This run uses the ASAP7 PDK with modified .lib files. The gates' delay, capacitance and power values were changed, so the results differ from those of the original ASAP7. The other PDK files (.lef, .gds, wire RC) are unchanged.

File: config.mk
export PLATFORM = asap7
export DESIGN_NAME = opb_register_bank_ppc2simulink
export DESIGN_NICKNAME = d
export VERILOG_FILES = /design/src/rtl/opb_register_bank_ppc2simulink.sv
export SDC_FILE = /design/constraint.sdc
export NUM_CORES = 1
export LEC_CHECK = 0
export BC_NLDM_LIB_FILES = /design/modified/asap7sc7p5t_AO_RVT_FF_nldm_211120.lib /design/modified/asap7sc7p5t_INVBUF_RVT_FF_nldm_220122.lib /design/modified/asap7sc7p5t_OA_RVT_FF_nldm_211120.lib /design/modified/asap7sc7p5t_SIMPLE_RVT_FF_nldm_211120.lib /design/modified/asap7sc7p5t_SEQ_RVT_FF_nldm_220123.lib
export BUFFER_PORTS_ARGS = -buffer_cell BUFx4_ASAP7_75t_R
export CAP_MARGIN = 40
export CORE_MARGIN = 1
export CORE_UTILIZATION = 56
export CORNER = BC
export DETAILED_ROUTE_END_ITERATION = 10
export PLACE_DENSITY = 0.83
export RECOVER_POWER = 50
export REMOVE_ABC_BUFFERS = 1
export SLEW_MARGIN = 20
export SYNTH_ARGS = -nofsm -noshare
export SYNTH_HDL_FRONTEND = slang
export SYNTH_SLANG_ARGS = --single-unit
File: constraint.sdc
# times in ps, capacitances in fF
create_clock -name OPB_Clk -period 520 [get_ports OPB_Clk]
set_input_delay 52 -clock OPB_Clk [delete_from_list [all_inputs] [get_ports OPB_Clk]]
set_output_delay 52 -clock OPB_Clk [all_outputs]
set_load 0.5 [all_outputs]
File: src/rtl/opb_register_bank_ppc2simulink.sv
// OPB slave register bank: C_N_REGS PPC-writable control registers followed by
// C_N_STATUS read-only status words in one address window. Control registers
// drive the Simulink fabric with data plus a one-cycle write strobe; registers
// flagged in C_AUTOCLR fall back to C_RST_VAL after one cycle (command pulses).
module opb_register_bank_ppc2simulink #(
    parameter logic [31:0] C_BASEADDR   = 32'h01001100,
    parameter logic [31:0] C_HIGHADDR   = 32'h010011FF,
    parameter int          C_OPB_AWIDTH = 32,
    parameter int          C_OPB_DWIDTH = 32,
    parameter int          C_N_REGS     = 4,
    parameter int          C_N_STATUS   = 2,
    parameter logic [31:0] C_RST_VAL    = 32'h00000000,
    parameter logic [15:0] C_AUTOCLR    = 16'h0000,
    parameter              C_FAMILY     = "virtex5"
) (
    input  logic                        OPB_Clk,
    input  logic                        OPB_Rst,
    input  logic [0:C_OPB_AWIDTH-1]     OPB_ABus,
    input  logic [0:C_OPB_DWIDTH/8-1]   OPB_BE,
    input  logic [0:C_OPB_DWIDTH-1]     OPB_DBus,
    input  logic                        OPB_RNW,
    input  logic                        OPB_select,
    input  logic                        OPB_seqAddr,
    output logic [0:C_OPB_DWIDTH-1]     Sl_DBus,
    output logic                        Sl_xferAck,
    output logic                        Sl_errAck,
    output logic                        Sl_retry,
    output logic                        Sl_toutSup,
    output logic [32*C_N_REGS-1:0]      user_data_out,
    output logic [C_N_REGS-1:0]         user_wr_strobe,
    input  logic [32*C_N_STATUS-1:0]    user_data_in
);

    typedef enum logic [1:0] {
        S_IDLE = 2'd0,
        S_ACK  = 2'd1,
        S_GAP  = 2'd2
    } state_t;

    // Family only selects the target; it has no effect on the logic.
    localparam logic FAM_SET = |C_FAMILY;

    state_t        state_q, state_d;

    // Bus view with OPB bit 0 as MSB: a packed copy maps OPB bit 0 to bit 31.
    logic [31:0]   addr;
    logic [31:0]   wdata_in;
    logic [3:0]    be_in;
    logic [31:0]   offset;
    logic [29:0]   idx_d;
    logic          hit;
    logic [31:0]   rd_mux;

    // Transfer captured on the IDLE->ACK edge.
    logic [29:0]   idx_q;
    logic          rnw_q;
    logic [3:0]    be_q;
    logic [31:0]   wdata_q;
    logic [31:0]   rdata_q;

    logic [31:0]   regs_q [C_N_REGS];
    logic [C_N_REGS-1:0] strobe_q;

    logic          unused_ok;

    // Byte-lane merge: be[3] covers bits 31:24 (OPB byte lane 0).
    function automatic logic [31:0] byte_merge(input logic [31:0] old_val,
                                               input logic [31:0] new_val,
                                               input logic [3:0]  be);
        logic [31:0] res;
        res = old_val;
        for (int b = 0; b < 4; b++) begin
            if (be[b]) res[8*b +: 8] = new_val[8*b +: 8];
        end
        return res;
    endfunction

    assign addr     = OPB_ABus;
    assign wdata_in = OPB_DBus;
    assign be_in    = OPB_BE;
    assign offset   = addr - C_BASEADDR;
    assign idx_d    = offset[31:2];
    assign hit      = OPB_select && (addr >= C_BASEADDR) && (addr <= C_HIGHADDR);

    // Read mux: control registers, then status words, otherwise zero.
    always_comb begin
        rd_mux = '0;
        for (int i = 0; i < C_N_REGS; i++) begin
            if (idx_d == 30'(i)) rd_mux = regs_q[i];
        end
        for (int j = 0; j < C_N_STATUS; j++) begin
            if (idx_d == 30'(C_N_REGS + j)) rd_mux = user_data_in[32*j +: 32];
        end
    end

    // State register; reset aborts any transfer in flight.
    always_ff @(posedge OPB_Clk or negedge OPB_Rst) begin
        if (!OPB_Rst) state_q <= S_IDLE;
        else          state_q <= state_d;
    end

    // Next state: one wait cycle, one ack cycle, one gap cycle that ignores select.
    always_comb begin
        state_d = S_IDLE;
        unique case (state_q)
            S_IDLE:  state_d = hit ? S_ACK : S_IDLE;
            S_ACK:   state_d = S_GAP;
            S_GAP:   state_d = S_IDLE;
            default: state_d = S_IDLE;
        endcase
    end

    // Outputs: ack and read data only during ACK.
    always_comb begin
        Sl_xferAck = (state_q == S_ACK);
        Sl_DBus    = (state_q == S_ACK) ? rdata_q : '0;
        Sl_errAck  = 1'b0;
        Sl_retry   = 1'b0;
        Sl_toutSup = 1'b0;
    end

    // Capture address, direction, byte enables, write data and read data on accept.
    always_ff @(posedge OPB_Clk) begin
        if (state_q == S_IDLE && hit) begin
            idx_q   <= idx_d;
            rnw_q   <= OPB_RNW;
            be_q    <= be_in;
            wdata_q <= wdata_in;
            rdata_q <= OPB_RNW ? rd_mux : '0;
        end
    end

    // Control registers: commit at end of ACK, strobe during GAP, auto-clear at end of GAP.
    always_ff @(posedge OPB_Clk or negedge OPB_Rst) begin
        if (!OPB_Rst) begin
            for (int i = 0; i < C_N_REGS; i++) regs_q[i] <= C_RST_VAL;
            strobe_q <= '0;
        end else begin
            strobe_q <= '0;
            for (int i = 0; i < C_N_REGS; i++) begin
                if (state_q == S_ACK && !rnw_q && idx_q == 30'(i)) begin
                    regs_q[i]   <= byte_merge(regs_q[i], wdata_q, be_q);
                    strobe_q[i] <= 1'b1;
                end else if (state_q == S_GAP && C_AUTOCLR[i]) begin
                    regs_q[i]   <= C_RST_VAL;
                end
            end
        end
    end

    for (genvar gi = 0; gi < C_N_REGS; gi++) begin : g_out
        assign user_data_out[32*gi +: 32] = regs_q[gi];
    end

    assign user_wr_strobe = strobe_q;

    assign unused_ok = &{1'b0, OPB_seqAddr, offset[1:0], FAM_SET};

endmodule

File: asap7_excerpts/config.mk
# From asap7/config.mk (excerpt)
# A value set with ?= is a default, which the design's own settings replace.
export DONT_USE_CELLS          = *x1p*_ASAP7* *xp*_ASAP7*
export DONT_USE_CELLS          += SDF* ICG*
export MIN_ROUTING_LAYER       ?= M2
export MIN_CLK_ROUTING_LAYER   ?= M4
export MAX_ROUTING_LAYER       ?= M7
File: asap7_excerpts/tech.lef
# From asap7/lef/asap7_tech_1x_201209.lef (excerpt)
LAYER M2
  TYPE ROUTING ;
  DIRECTION HORIZONTAL ;
  WIDTH 0.018 ;
  PITCH 0.045 0.036 ;
END M2
LAYER M3
  TYPE ROUTING ;
  DIRECTION VERTICAL ;
  PITCH 0.036 ;
  WIDTH 0.018 ;
END M3
LAYER M4
  TYPE ROUTING ;
  DIRECTION HORIZONTAL ;
  PITCH 0.048 ;
  WIDTH 0.024 ;
END M4
LAYER M5
  TYPE ROUTING ;
  DIRECTION VERTICAL ;
  PITCH 0.048 ;
  WIDTH 0.024 ;
END M5
LAYER M6
  TYPE ROUTING ;
  DIRECTION HORIZONTAL ;
  PITCH 0.064 ;
  WIDTH 0.032 ;
END M6
LAYER M7
  TYPE ROUTING ;
  DIRECTION VERTICAL ;
  PITCH 0.064 ;
  WIDTH 0.032 ;
  TYPE ROUTING ;
  DIRECTION VERTICAL ;
END M7
# From asap7/lef/asap7sc7p5t_28_R_1x_220121a.lef (excerpt)
SITE asap7sc7p5t
  CLASS CORE ;
  SIZE 0.054 BY 0.270 ;
END asap7sc7p5t
File: asap7_excerpts/setRC.tcl
# From asap7/setRC.tcl (excerpt)
# Resistance in kohm and capacitance in fF, per um of wire. Final timing uses extracted values instead.
set_layer_rc -layer M2 -resistance 4.62311E-02 -capacitance 1.84542E-01
set_layer_rc -layer M3 -resistance 3.63251E-02 -capacitance 1.53955E-01
set_layer_rc -layer M4 -resistance 2.03083E-02 -capacitance 1.89434E-01
set_layer_rc -layer M5 -resistance 1.93005E-02 -capacitance 1.71593E-01
set_layer_rc -layer M6 -resistance 1.18619E-02 -capacitance 1.76146E-01
set_layer_rc -layer M7 -resistance 1.25311E-02 -capacitance 1.47030E-01
set_wire_rc -signal -resistance 3.23151E-02 -capacitance 1.73323E-01
set_wire_rc -clock -resistance 5.13971E-02 -capacitance 1.44549E-01
File: asap7_excerpts/modified/cells.lib
/* modified .lib (not the original values) */
/* An excerpt, not the whole library; the values are the modified ones that the flow read. Cells:
   for some kinds of gate, the type with the most instances after synthesis (run 1). Some cells of
   the worst setup path after layout (run 1) are included. Some of that path's arcs have their delay
   table, with only the index points near the path's slews and loads. Further tables are examples,
   with their first few index points only. Units and nominal conditions, the same in each file, are
   given once. Everything else is left out. */
/* /design/modified/asap7sc7p5t_AO_RVT_FF_nldm_211120.lib (modified) */
library (asap7sc7p5t_AO_RVT_FF_nldm_211120) {
  delay_model : table_lookup;
  capacitive_load_unit (1,ff);
  leakage_power_unit : "1pW";
  time_unit : "1ps";
  voltage_unit : "1V";
  nom_voltage : 0.77;
  lu_table_template (delay_template_7x7_x1) {
    variable_1 : input_net_transition;
    variable_2 : total_output_net_capacitance;
  }
  power_lut_template (power_template_7x7_x1) {
    variable_1 : input_transition_time;
    variable_2 : total_output_net_capacitance;
  }
  cell (AO21x1_ASAP7_75t_R) {
    area : 0.08748;
    leakage_power () {
      value : 31.1657;
    }
    pin (Y) {
      direction : output;
      function : "(A1 * A2) + (B)";
      timing () {
        related_pin : "A1";
        timing_sense : positive_unate;
        timing_type : combinational;
        cell_rise (delay_template_7x7_x1) {
          index_1 ("5, 10, 20");
          index_2 ("0.72, 1.44, 2.88");
          values ( \
            "20.5502, 24.3413, 31.1316", \
            "22.0134, 25.8107, 32.5921", \
            "24.4361, 28.3028, 35.1563" \
          );
        }
      }
      internal_power () {
        related_pin : "B";
        when : "(!A1 * !A2)";
        rise_power (power_template_7x7_x1) {
          index_1 ("5, 10");
          index_2 ("0.72, 1.44");
          values ( \
            "0.139511, 0.146074", \
            "0.132812, 0.138212" \
          );
        }
      }
    }
    pin (A1) {
      direction : input;
      capacitance : 0.465006;
    }
    pin (A2) {
      direction : input;
      capacitance : 0.47563;
    }
    pin (B) {
      direction : input;
      capacitance : 0.475847;
    }
  }
}
/* /design/modified/asap7sc7p5t_INVBUF_RVT_FF_nldm_220122.lib (modified) */
library (asap7sc7p5t_INVBUF_RVT_FF_nldm_211120) {
  lu_table_template (delay_template_7x7_x1) {
    variable_1 : input_net_transition;
    variable_2 : total_output_net_capacitance;
  }
  cell (BUFx2_ASAP7_75t_R) {
    area : 0.0729;
    leakage_power () {
      value : 35.6612;
    }
    pin (Y) {
      direction : output;
      function : "A";
    }
    pin (A) {
      direction : input;
      capacitance : 0.432782;
    }
  }
  cell (BUFx4_ASAP7_75t_R) {
    area : 0.10206;
    pin (Y) {
      direction : output;
      function : "A";
      timing () {
        related_pin : "A";
        timing_sense : positive_unate;
        timing_type : combinational;
        cell_fall (delay_template_7x7_x1) {
          index_1 ("20, 40, 80");
          index_2 ("2.88, 5.76");
          values ( \
            "27.2707, 30.2311", \
            "34.3536, 37.3755", \
            "44.4556, 47.704" \
          );
        }
      }
    }
    pin (A) {
      direction : input;
      capacitance : 0.436474;
    }
  }
  cell (INVx1_ASAP7_75t_R) {
    area : 0.04374;
    leakage_power () {
      value : 22.8313;
    }
    pin (Y) {
      direction : output;
      function : "!A";
      timing () {
        related_pin : "A";
        timing_sense : negative_unate;
        timing_type : combinational;
        cell_rise (delay_template_7x7_x1) {
          index_1 ("5, 10, 20");
          index_2 ("0.72, 1.44, 2.88");
          values ( \
            "7.92801, 10.9425, 16.8454", \
            "10.1841, 13.5095, 19.3858", \
            "13.377, 17.7941, 24.7544" \
          );
        }
      }
    }
    pin (A) {
      direction : input;
      capacitance : 0.478601;
    }
  }
}
/* /design/modified/asap7sc7p5t_OA_RVT_FF_nldm_211120.lib (modified) */
library (asap7sc7p5t_OA_RVT_FF_nldm_211120) {
  lu_table_template (delay_template_7x7_x1) {
    variable_1 : input_net_transition;
    variable_2 : total_output_net_capacitance;
  }
  power_lut_template (power_template_7x7_x1) {
    variable_1 : input_transition_time;
    variable_2 : total_output_net_capacitance;
  }
  cell (OA21x2_ASAP7_75t_R) {
    area : 0.10206;
    leakage_power () {
      value : 55.6447;
    }
    pin (Y) {
      direction : output;
      function : "(A1 * B) + (A2 * B)";
      timing () {
        related_pin : "A1";
        timing_sense : positive_unate;
        timing_type : combinational;
        cell_rise (delay_template_7x7_x1) {
          index_1 ("5, 10, 20");
          index_2 ("1.44, 2.88, 5.76");
          values ( \
            "15.9379, 18.5166, 22.9338", \
            "17.4271, 20.0065, 24.4202", \
            "20.2824, 22.8352, 27.2399" \
          );
        }
      }
      internal_power () {
        related_pin : "B";
        when : "(!A1 * A2)";
        rise_power (power_template_7x7_x1) {
          index_1 ("5, 10");
          index_2 ("1.44, 2.88, 5.76");
          values ( \
            "0.316173, 0.330805, 0.34711", \
            "0.307582, 0.321242, 0.338414" \
          );
        }
      }
    }
    pin (A1) {
      direction : input;
      capacitance : 0.457584;
    }
    pin (A2) {
      direction : input;
      capacitance : 0.479883;
    }
    pin (B) {
      direction : input;
      capacitance : 0.470878;
    }
  }
}
/* /design/modified/asap7sc7p5t_SIMPLE_RVT_FF_nldm_211120.lib (modified) */
library (asap7sc7p5t_SIMPLE_RVT_FF_nldm_250407) {
  lu_table_template (delay_template_7x7) {
    variable_1 : input_net_transition;
    variable_2 : total_output_net_capacitance;
  }
  cell (AND4x1_ASAP7_75t_R) {
    area : 0.10206;
    cell_leakage_power : 33.467;
    leakage_power () {
      value : 33.467;
    }
    pin (Y) {
      direction : output;
      function : "(A * B * C * D)";
      timing () {
        related_pin : "A";
        timing_sense : positive_unate;
        timing_type : combinational;
        cell_rise (delay_template_7x7) {
          index_1 ("5, 10, 20");
          index_2 ("0.72, 1.44");
          values ( \
            "26.648, 30.6874", \
            "28.2687, 32.3063", \
            "31.8963, 35.9156" \
          );
        }
      }
    }
    pin (A) {
      direction : input;
      capacitance : 0.631286;
    }
    pin (B) {
      direction : input;
      capacitance : 0.589305;
    }
    pin (C) {
      direction : input;
      capacitance : 0.587627;
    }
    pin (D) {
      direction : input;
      capacitance : 0.604854;
    }
  }
  cell (NAND2x1_ASAP7_75t_R) {
    area : 0.08748;
    cell_leakage_power : 35.0509;
    leakage_power () {
      value : 35.0509;
    }
    pin (Y) {
      direction : output;
      function : "(!A) + (!B)";
    }
    pin (A) {
      direction : input;
      capacitance : 0.798445;
    }
    pin (B) {
      direction : input;
      capacitance : 0.799607;
    }
  }
  cell (NAND2x2_ASAP7_75t_R) {
    area : 0.1458;
    pin (Y) {
      direction : output;
      function : "(!A) + (!B)";
      timing () {
        related_pin : "A";
        timing_sense : negative_unate;
        timing_type : combinational;
        cell_rise (delay_template_7x7) {
          index_1 ("40, 80");
          index_2 ("11.52, 23.04, 46.08");
          values ( \
            "52.2865, 76.2528, 123.932", \
            "70.1005, 98.1373, 145.939" \
          );
        }
      }
    }
    pin (A) {
      direction : input;
      capacitance : 1.55333;
    }
    pin (B) {
      direction : input;
      capacitance : 1.6441;
    }
  }
  cell (NOR2x1_ASAP7_75t_R) {
    area : 0.08748;
    cell_leakage_power : 36.6983;
    leakage_power () {
      value : 36.6983;
    }
    pin (Y) {
      direction : output;
      function : "(!A * !B)";
      timing () {
        related_pin : "B";
        timing_sense : negative_unate;
        timing_type : combinational;
        cell_fall (delay_template_7x7) {
          index_1 ("160, 320");
          index_2 ("0.72, 1.44, 2.88");
          values ( \
            "18.6153, 24.632, 34.2507", \
            "24.0096, 32.0393, 44.7182" \
          );
        }
      }
    }
    pin (A) {
      direction : input;
      capacitance : 0.958707;
    }
    pin (B) {
      direction : input;
      capacitance : 0.971687;
    }
  }
  cell (OR2x2_ASAP7_75t_R) {
    area : 0.08748;
    cell_leakage_power : 39.5156;
    leakage_power () {
      value : 39.5156;
    }
    pin (Y) {
      direction : output;
      function : "(A) + (B)";
      timing () {
        related_pin : "A";
        timing_sense : positive_unate;
        timing_type : combinational;
        cell_rise (delay_template_7x7) {
          index_1 ("5, 10, 20");
          index_2 ("1.44, 2.88");
          values ( \
            "22.4254, 26.1232", \
            "24.8757, 28.564", \
            "29.4939, 33.182" \
          );
        }
      }
    }
    pin (A) {
      direction : input;
      capacitance : 0.488001;
    }
    pin (B) {
      direction : input;
      capacitance : 0.486236;
    }
  }
  cell (TIEHIx1_ASAP7_75t_R) {
    area : 0.04374;
    cell_leakage_power : 0.432423;
    leakage_power () {
      value : 0.432423;
    }
    pin (H) {
      direction : output;
      function : "1";
    }
  }
  cell (XNOR2x2_ASAP7_75t_R) {
    area : 0.16038;
    cell_leakage_power : 81.8135;
    leakage_power () {
      value : 81.8135;
    }
    pin (Y) {
      direction : output;
      function : "(A * B) + (!A * !B)";
      timing () {
        related_pin : "A";
        timing_sense : non_unate;
        timing_type : combinational;
        cell_rise (delay_template_7x7) {
          index_1 ("5, 10");
          index_2 ("1.44, 2.88");
          values ( \
            "19.4912, 21.6225", \
            "20.5773, 22.7137" \
          );
        }
      }
    }
    pin (A) {
      direction : input;
      capacitance : 1.01731;
    }
    pin (B) {
      direction : input;
      capacitance : 0.95348;
    }
  }
}
/* /design/modified/asap7sc7p5t_SEQ_RVT_FF_nldm_220123.lib (modified) */
library (asap7sc7p5t_SEQ_RVT_FF_nldm_220123) {
  lu_table_template (delay_template_7x7) {
    variable_1 : input_net_transition;
    variable_2 : total_output_net_capacitance;
  }
  power_lut_template (passive_power_template_7x1) {
    variable_1 : input_transition_time;
  }
  cell (DFFASRHQNx1_ASAP7_75t_R) {
    area : 0.37908;
    leakage_power () {
      value : 120.123;
    }
    pin (QN) {
      direction : output;
      function : "IQN";
      timing () {
        related_pin : "CLK";
        timing_sense : non_unate;
        timing_type : rising_edge;
        cell_fall (delay_template_7x7) {
          index_1 ("10, 20, 40");
          index_2 ("2.88, 5.76, 11.52");
          values ( \
            "70.027, 83.9911, 106.517", \
            "74.0937, 88.0585, 110.581", \
            "80.0932, 94.0693, 116.605" \
          );
        }
      }
    }
    pin (CLK) {
      direction : input;
      capacitance : 0.367301;
      internal_power () {
        when : "(!D * !RESETN * !SETN * !QN)";
        rise_power (passive_power_template_7x1) {
          index_1 ("5, 10, 20");
          values ( \
            "0.37464, 0.369219, 0.363969" \
          );
        }
      }
    }
    pin (D) {
      direction : input;
      capacitance : 0.455103;
    }
    pin (RESETN) {
      direction : input;
      capacitance : 0.586124;
    }
    pin (SETN) {
      direction : input;
      capacitance : 0.850056;
    }
    ff (IQN,IQNN) {
      clear : "!SETN";
      clocked_on : "CLK";
      next_state : "!D";
      preset : "!RESETN";
    }
  }
}
# results with the modified .lib
## The excerpt's cells in the synthesized netlist (run 1)

Instances and area:

| library cell | count | area of all instances (um2) |
|---|---|---|
| INVx1 | 218 | 9.535 |
| AO21x1 | 174 | 15.222 |
| OA21x2 | 167 | 17.044 |
| NAND2x1 | 140 | 12.247 |
| DFFASRHQNx1 | 134 | 50.797 |
| NOR2x1 | 122 | 10.673 |
| BUFx2 | 110 | 8.019 |
| OR2x2 | 69 | 6.036 |
| AND4x1 | 13 | 1.327 |
| XNOR2x2 | 1 | 0.160 |
| TIEHIx1 | 1 | 0.044 |
| types not in the excerpt (21) | 261 | 49.557 |
| total | 1410 | 180.661 |

## Worst setup path after layout (run 1), arc by arc

Loads are pin plus wire capacitance. Wire resistance can move a delay away from a plain table lookup.

- Path type: reg-to-output
- Clock arrival at the launching flip-flop: 80.2 ps

Arc by arc:

| library cell | arc | edges | wire delay to the input (ps) | slew at the input (ps) | load (fF) | arc delay (ps) | arrival at the output (ps) |
|---|---|---|---|---|---|---|---|
| DFFASRHQNx1 | CLK->QN | rise->fall | 0.0 | 11.2 | 5.21 | 81.4 | 161.6 |
| NAND2x2 | A->Y | fall->rise | 0.7 | 57.8 | 40.23 | 117.5 | 279.8 |
| NOR2x1 | B->Y | rise->fall | 12.0 | 217.1 | 1.59 | 28.3 | 320.2 |
| BUFx4 | A->Y | fall->fall | 0.4 | 39.6 | 0.71 | 31.9 | 352.5 |

- Arrival time: 352.5 ps
- Required time: 468.0 ps
- Path slack: 115.5 ps

# results with the modified .lib
==> summary.txt, run 1 <==
Clock Latency Late Sink = 82 ps
Final hold vios = 0
Synth top area share = 28.1%
DRC violations left = 0
Synthesized flop and latch total = 233
Antenna cells = 0
Vias/cell = 7.16
Initial DRC Count = 315
Wire length on M2 = 1.48 mm
Clock Skew = 5.08 ps
Syn. warnings = 1
Dominant cell type by area after synthesis = DFFASRHQNx1
Die area = 398 um^2
Max Cap Viol = 0
Post-synthesis cell type count = 32
Avg Cell Area, Syn = 0.128 um^2
WL M3 = 2.19 mm
Data arrival, critical path = 353 ps
Register area share after synthesis = 44.1%
Rel. slew slack = 18.5%
Pwr per Cell Area = 5490 mW/mm^2
Synthesis-to-finish area growth = 24.7%
Post-route ant nets = 0
DP Wirelength = 3.21 mm
Nets@finish = 1960
CTS H-tree depth = 1
Post-Layout Inst Area = 225 um^2
Final wirelength = 4.60 mm
Drt wl/cell = 2.32 um
Final setup viols = 0
Pwr Total = 1.24 mW
Vias in the first global route = 13309
Worst setup EP type = primary output
CP Data Required Time = 468 ps
CTS max path bufs = 3
Least-Margin Pin Slew = 261 ps
Layout cell share with drive strength beyond 1 = 37.7%
Root Driver = BUFx4
Period utilization = 77.8%
Clock-pin slew on the worst setup and hold paths = 12 ps
Status = completed
Std-Cell Rows = 66
Die width = 20.0 um
IO buf count = 298
CP Class = reg2out
Clock tree sinks = 233
Leakage = 67.4 nW
HP Class = in2reg
Post-Place Cell Area = 214 um^2
Unrepaired setup endpoints after global routing = false
Final Max Tran Viols = 0
DRT Pass-1 Iters = 4
Num CTS Buffers = 30
CTS tree = built
First-pass GRT wire length = 7.05 mm
Vias = 14166
Setup tns final = 0 ps
CP Max Fanout = 32
Crit start category = flop
Commonest non-fill, non-tap cell in the layout = BUFx4
Final GP Congestion = 0.585
Die Y = 20.0 um
Synthesized cell area = 181 um^2
Max VDD drop = 0.00205 V
WL M4 = 763 um
Top post-synthesis cells by area = DFFASRHQNx1, DFFHQNx1, OA21x2, AO21x1, NAND2x1
Syn Inst Count = 1410
Top library cells by usage in the layout, fill and taps aside = BUFx4, INVx1, AO21x1
I/O pins = 305
Fmax = 2470 MHz
Top sig layer = M5
GR Overflow Total = 0
Pin count of the biggest net entering global routing = 85
Tot GR Track Use = 13.6%
Core area = 319 um^2
Min Clock Period, post-route = 405 ps
Starting Density = 56.5%
-- final timing paths --
kind | from | to | slack (ps) | depth (start not counted)
setup / recovery | state_q[1] | Sl_DBus[25] | 115 | 3
setup reg to reg | state_q[1] | rdata_q[29] | 165 | 6
min in group asynchronous | OPB_Rst | user_data_out[101] | 21 | 3
hold / removal | OPB_ABus[23] | state_q[0] | 5 | 3
max in group asynchronous | OPB_Rst | user_data_out[60] | 318 | 4
hold reg to reg | idx_q[23] | idx_q[23] | 49 | 1
-- synth_stat cells --
master,count
AOI21x1,2
AND2x2,7
OR2x2,69
OR3x1,11
XNOR2x2,1
AO211x2,2
OA21x2,167
OR4x2,1
TIEHIx1,1
AND5x2,2
DFFASRHQNx1,134
NAND2x1,140
AND5x1,7
NOR3x1,4
OR5x1,8
BUFx2,110
AO22x1,1
OA31x2,1
BUFx3,6
NOR2x1,122
INVx1,218
AOI211x1,1
TIELOx1,1
XOR2x2,1
DFFHQNx1,99
AO221x1,32
AO21x1,174
OA211x2,31
OR4x1,9
AND4x1,13
AND3x1,4
AOI22x1,31
-- where the power goes --
| part | switching [mW] | internal, mW |
|---|---|---|
| sequential | 0.000000955 | 0.555 |
| clock | 0.205 | 0.373 |
| combinational | 0.0455 | 0.0591 |
-- through the flow --
stage / worst slack (ps) / hold slack [ps] / util [%] / instances
after floorplan: -251 / 27.5 / - / 1429
after global placement: 48.3 / 47.9 / 67.0 / 1877
after detailed placement: 44.0 / 48.1 / 67.0 / 1877
after CTS: 116 / 2.05 / 70.5 / 1978
after global routing: 101 / 1.07 / 70.5 / 1979
final: 115 / 5.26 / 70.5 / 1979
-- worst max-delay path: stages (launching register included) --
cell and delay, ps:
DFFASRHQNx1 81, NAND2x2 117, NOR2x1 28, BUFx4 32
-- flip-flops by register name (all words and copies together), names as in the netlist --
name / flops
state_q: 2
be_q: 4
user_wr_strobe: 4
wdata_q: 32
idx_q: 30
rnw_q: 1
user_data_out: 128
rdata_q: 32
-- routing by layer --
layer / track usage, % / up-vias
M1: - / 5294
M2: 31.0 / 7383
M3: 27.8 / 1277
M4: 4.98 / 212
M5: 3.01 / 0
M6: 0 / 0
M7: 0 / -
-- repair_timing --
action	CTS	global route
setup buffers	0	0
gates resized for setup	0	0
hold buffers	45	1
hold endpoints to repair	125	1
-- cells by family (layout without fill, tap and decap cells) --
family | Yosys count | count (layout) | share of synthesized area (%)
AND/OR/NAND/NOR | 397 | 397 | 20.0
flip-flops | 233 | 233 | 44.1
other | 2 | 137 | 0.0484
XOR/XNOR | 2 | 2 | 0.178
buffers and inverters | 334 | 636 | 10.0
AO/OA/AOI/OAI | 442 | 442 | 25.6
-- layout make-up --
type / instances / area (um^2)
clock buffers: 46 / 7.44
flip-flops and latches: 233 / 79.7
tie cells: 137 / 5.99
clock inverters: 10 / 0.554
multi-input cells: 841 / 83.0
repair buffers: 362 / 35.3
well taps: 132 / 3.85
inverters: 218 / 9.54
fillers: 1635 / 94.1
Power figures use the tool's default switching activity.
==> inputs of run 2 (changes only) <==
CORE_UTILIZATION = 51   (was 56)
PLACE_DENSITY = 0.79   (was 0.83)
clock period = 370 ps   (was 520 ps; I/O delays follow)
# results with the modified .lib
==> summary.txt, run 2 (synthesis gave the netlist of run 1 again) <==
DRC violations left = 0
Critical Path Most Common Cell = OR4x1
Post-route ant nets = 0
Starting Density = 51.6%
Fmax = 2730 MHz
Least-Margin Pin Slew = 175 ps
HP Class = in2reg
Vias in the first global route = 14218
Pwr Total = 1.75 mW
Status = completed
GR Overflow Total = 0
Final hold vios = 0
Clock Skew = 5.82 ps
DRT Pass-1 Iters = 4
Data arrival, critical path = 438 ps
Final setup viols = 0
IO buf count = 298
Worst setup EP type = flop
Reg-to-reg critical path startpoint = rnw_q
Max VDD drop = 0.00244 V
Max reg flops = 128
Reg2reg setup slack = 36 ps
Max Cap Viol = 0
Crit start category = input pin
Unrepaired setup endpoints after global routing = false
Root Driver = BUFx4
Die area = 434 um^2
Min Clock Period, post-route = 367 ps
Hold EP = rdata_q[12]
Final Max Tran Viols = 0
CP Class = in2reg
Clock Latency Late Sink = 83 ps
Cells resized by post-CTS repair = 0
Dpl ws = -60.3 ps
Initial DRC Count = 240
Leakage = 71.5 nW
CTS H-tree depth = 1
Final wirelength = 4.83 mm
Reg2reg path depth = 8
Critical R2R Capture = user_data_out[25]
CP cell instances = BUFx4 -> OR4x1 -> OR4x1 -> AO21x1 -> OR5x1 -> AND2x2 -> OR4x1 -> BUFx6f -> AO21x1 -> AOI22x1 -> BUFx2
Crit-path slowest cell = OR5x1
Layout fillers = 1728
Clock-pin slew on the worst setup and hold paths = 12 ps
I/O pins = 305
Commonest non-fill, non-tap cell in the layout = BUFx4
Num CTS Buffers = 30
Layout cell share with drive strength beyond 1 = 42.3%
Nets@finish = 2096
Core area = 350 um^2
Pwr per Cell Area = 7380 mW/mm^2
Drt wl/cell = 2.28 um
CP Max Fanout = 31
Hold_sp = user_data_in[12]
Antenna cells = 0
WHS Path Cells = 4
Vias = 14813
Top library cells by usage in the layout, fill and taps aside = BUFx4, INVx1, AO21x1
Final setup margin = 3.20 ps
Vias/cell = 6.98
CP Data Required Time = 441 ps
CTS tree = built
Std-Cell Rows = 69
DP Wirelength = 3.42 mm
Final GP Congestion = 0.621
Slowest stage delay, CP = 61 ps
Die Y = 20.8 um
Rel. slew slack = 45.3%
Clock tree sinks = 233
Pin count of the biggest net entering global routing = 104
Die width = 20.8 um
Period utilization = 99.1%
CTS max path bufs = 3
First-pass GRT wire length = 7.37 mm
Tot GR Track Use = 13.2%
Synthesis-to-finish area growth = 31.1%
[run 2: cell count changes in the layout (fill, tap and decap cells not counted)]
cell,before,now
BUFx2,52,132
BUFx12,5,1
BUFx3,15,64
NAND2x1,138,137
BUFx4f,4,10
NAND2x2,2,3
BUFx6f,1,13
INVx1,225,219
INVx3,2,0
BUFx4,302,303
[run 2: layout make-up]
| type | count | area [um^2] | share of cell area, % |
|---|---|---|---|
| Multi-Input combinational cell | 841 | 83.0 | 35.0 |
| Sequential cell | 233 | 79.7 | 33.6 |
| Timing Repair Buffer | 498 | 46.9 | 19.8 |
| Inverter | 218 | 9.54 | 4.03 |
| Clock buffer | 54 | 7.64 | 3.23 |
| Tie cell | 137 | 5.99 | 2.53 |
| Tap cell | 138 | 4.02 | 1.70 |
| Clock inverter | 2 | 0.146 | 0.0615 |
[run 2: what timing repair did]
item | CTS | global route
endpoints found under the hold margin | 170 | 65
hold buffers | 117 | 2
setup buffers | 0 | 0
[run 2: metal layers]
layer	GRT usage (%)	vias up	part of all wire, %	wire length (um)
M2	30.1	7829	33	1570
M7	0	-	0	0
M5	2.71	0	3.3	160
M1	-	5566	-	-
M3	27.5	1222	48	2320
M6	0	0	0	0
M4	4.15	196	16	774
[run 2: how the worst max path moves through the flow]
stage                       startpoint           to  slack [ps]  cells after the start
final                     OPB_ABus[15]   rdata_q[8]           3                     11
after global placement    OPB_ABus[15]  rdata_q[15]         -58                     10
after floorplan           OPB_ABus[10]   rdata_q[0]        -386                      7
after global routing      OPB_ABus[15]   rdata_q[8]           3                     11
after detailed placement  OPB_ABus[15]  rdata_q[19]         -60                     10
after CTS                 OPB_ABus[15]   rdata_q[8]          15                     11
[run 2: power breakdown]
part | leakage (nW) | internal (mW) | switching [mW]
registers | 16.9 | 0.780 | 0.00000136
clock network | 2.64 | 0.504 | 0.290
logic | 51.9 | 0.104 | 0.0705
total | 71.5 | 1.39 | 0.360
[run 2: critical path: cells and delay by family]
kind            cells  cell delay, ps
simple gates        5             237
compound gates      3              91
buf+inv             3              63
[run 2: through the flow]
stage	instances	util, %	hold slack, ps	setup TNS (ps)	area (um^2)
global placement	1944	62.9	47.7	-1731	220
detailed placement	1944	62.9	47.9	-1818	220
global route	2121	67.7	0.0511	0	237
CTS	2117	67.6	0.616	0	237
finish	2121	67.7	2.23	0	237
floorplan	1429	-	12.5	-19974	178
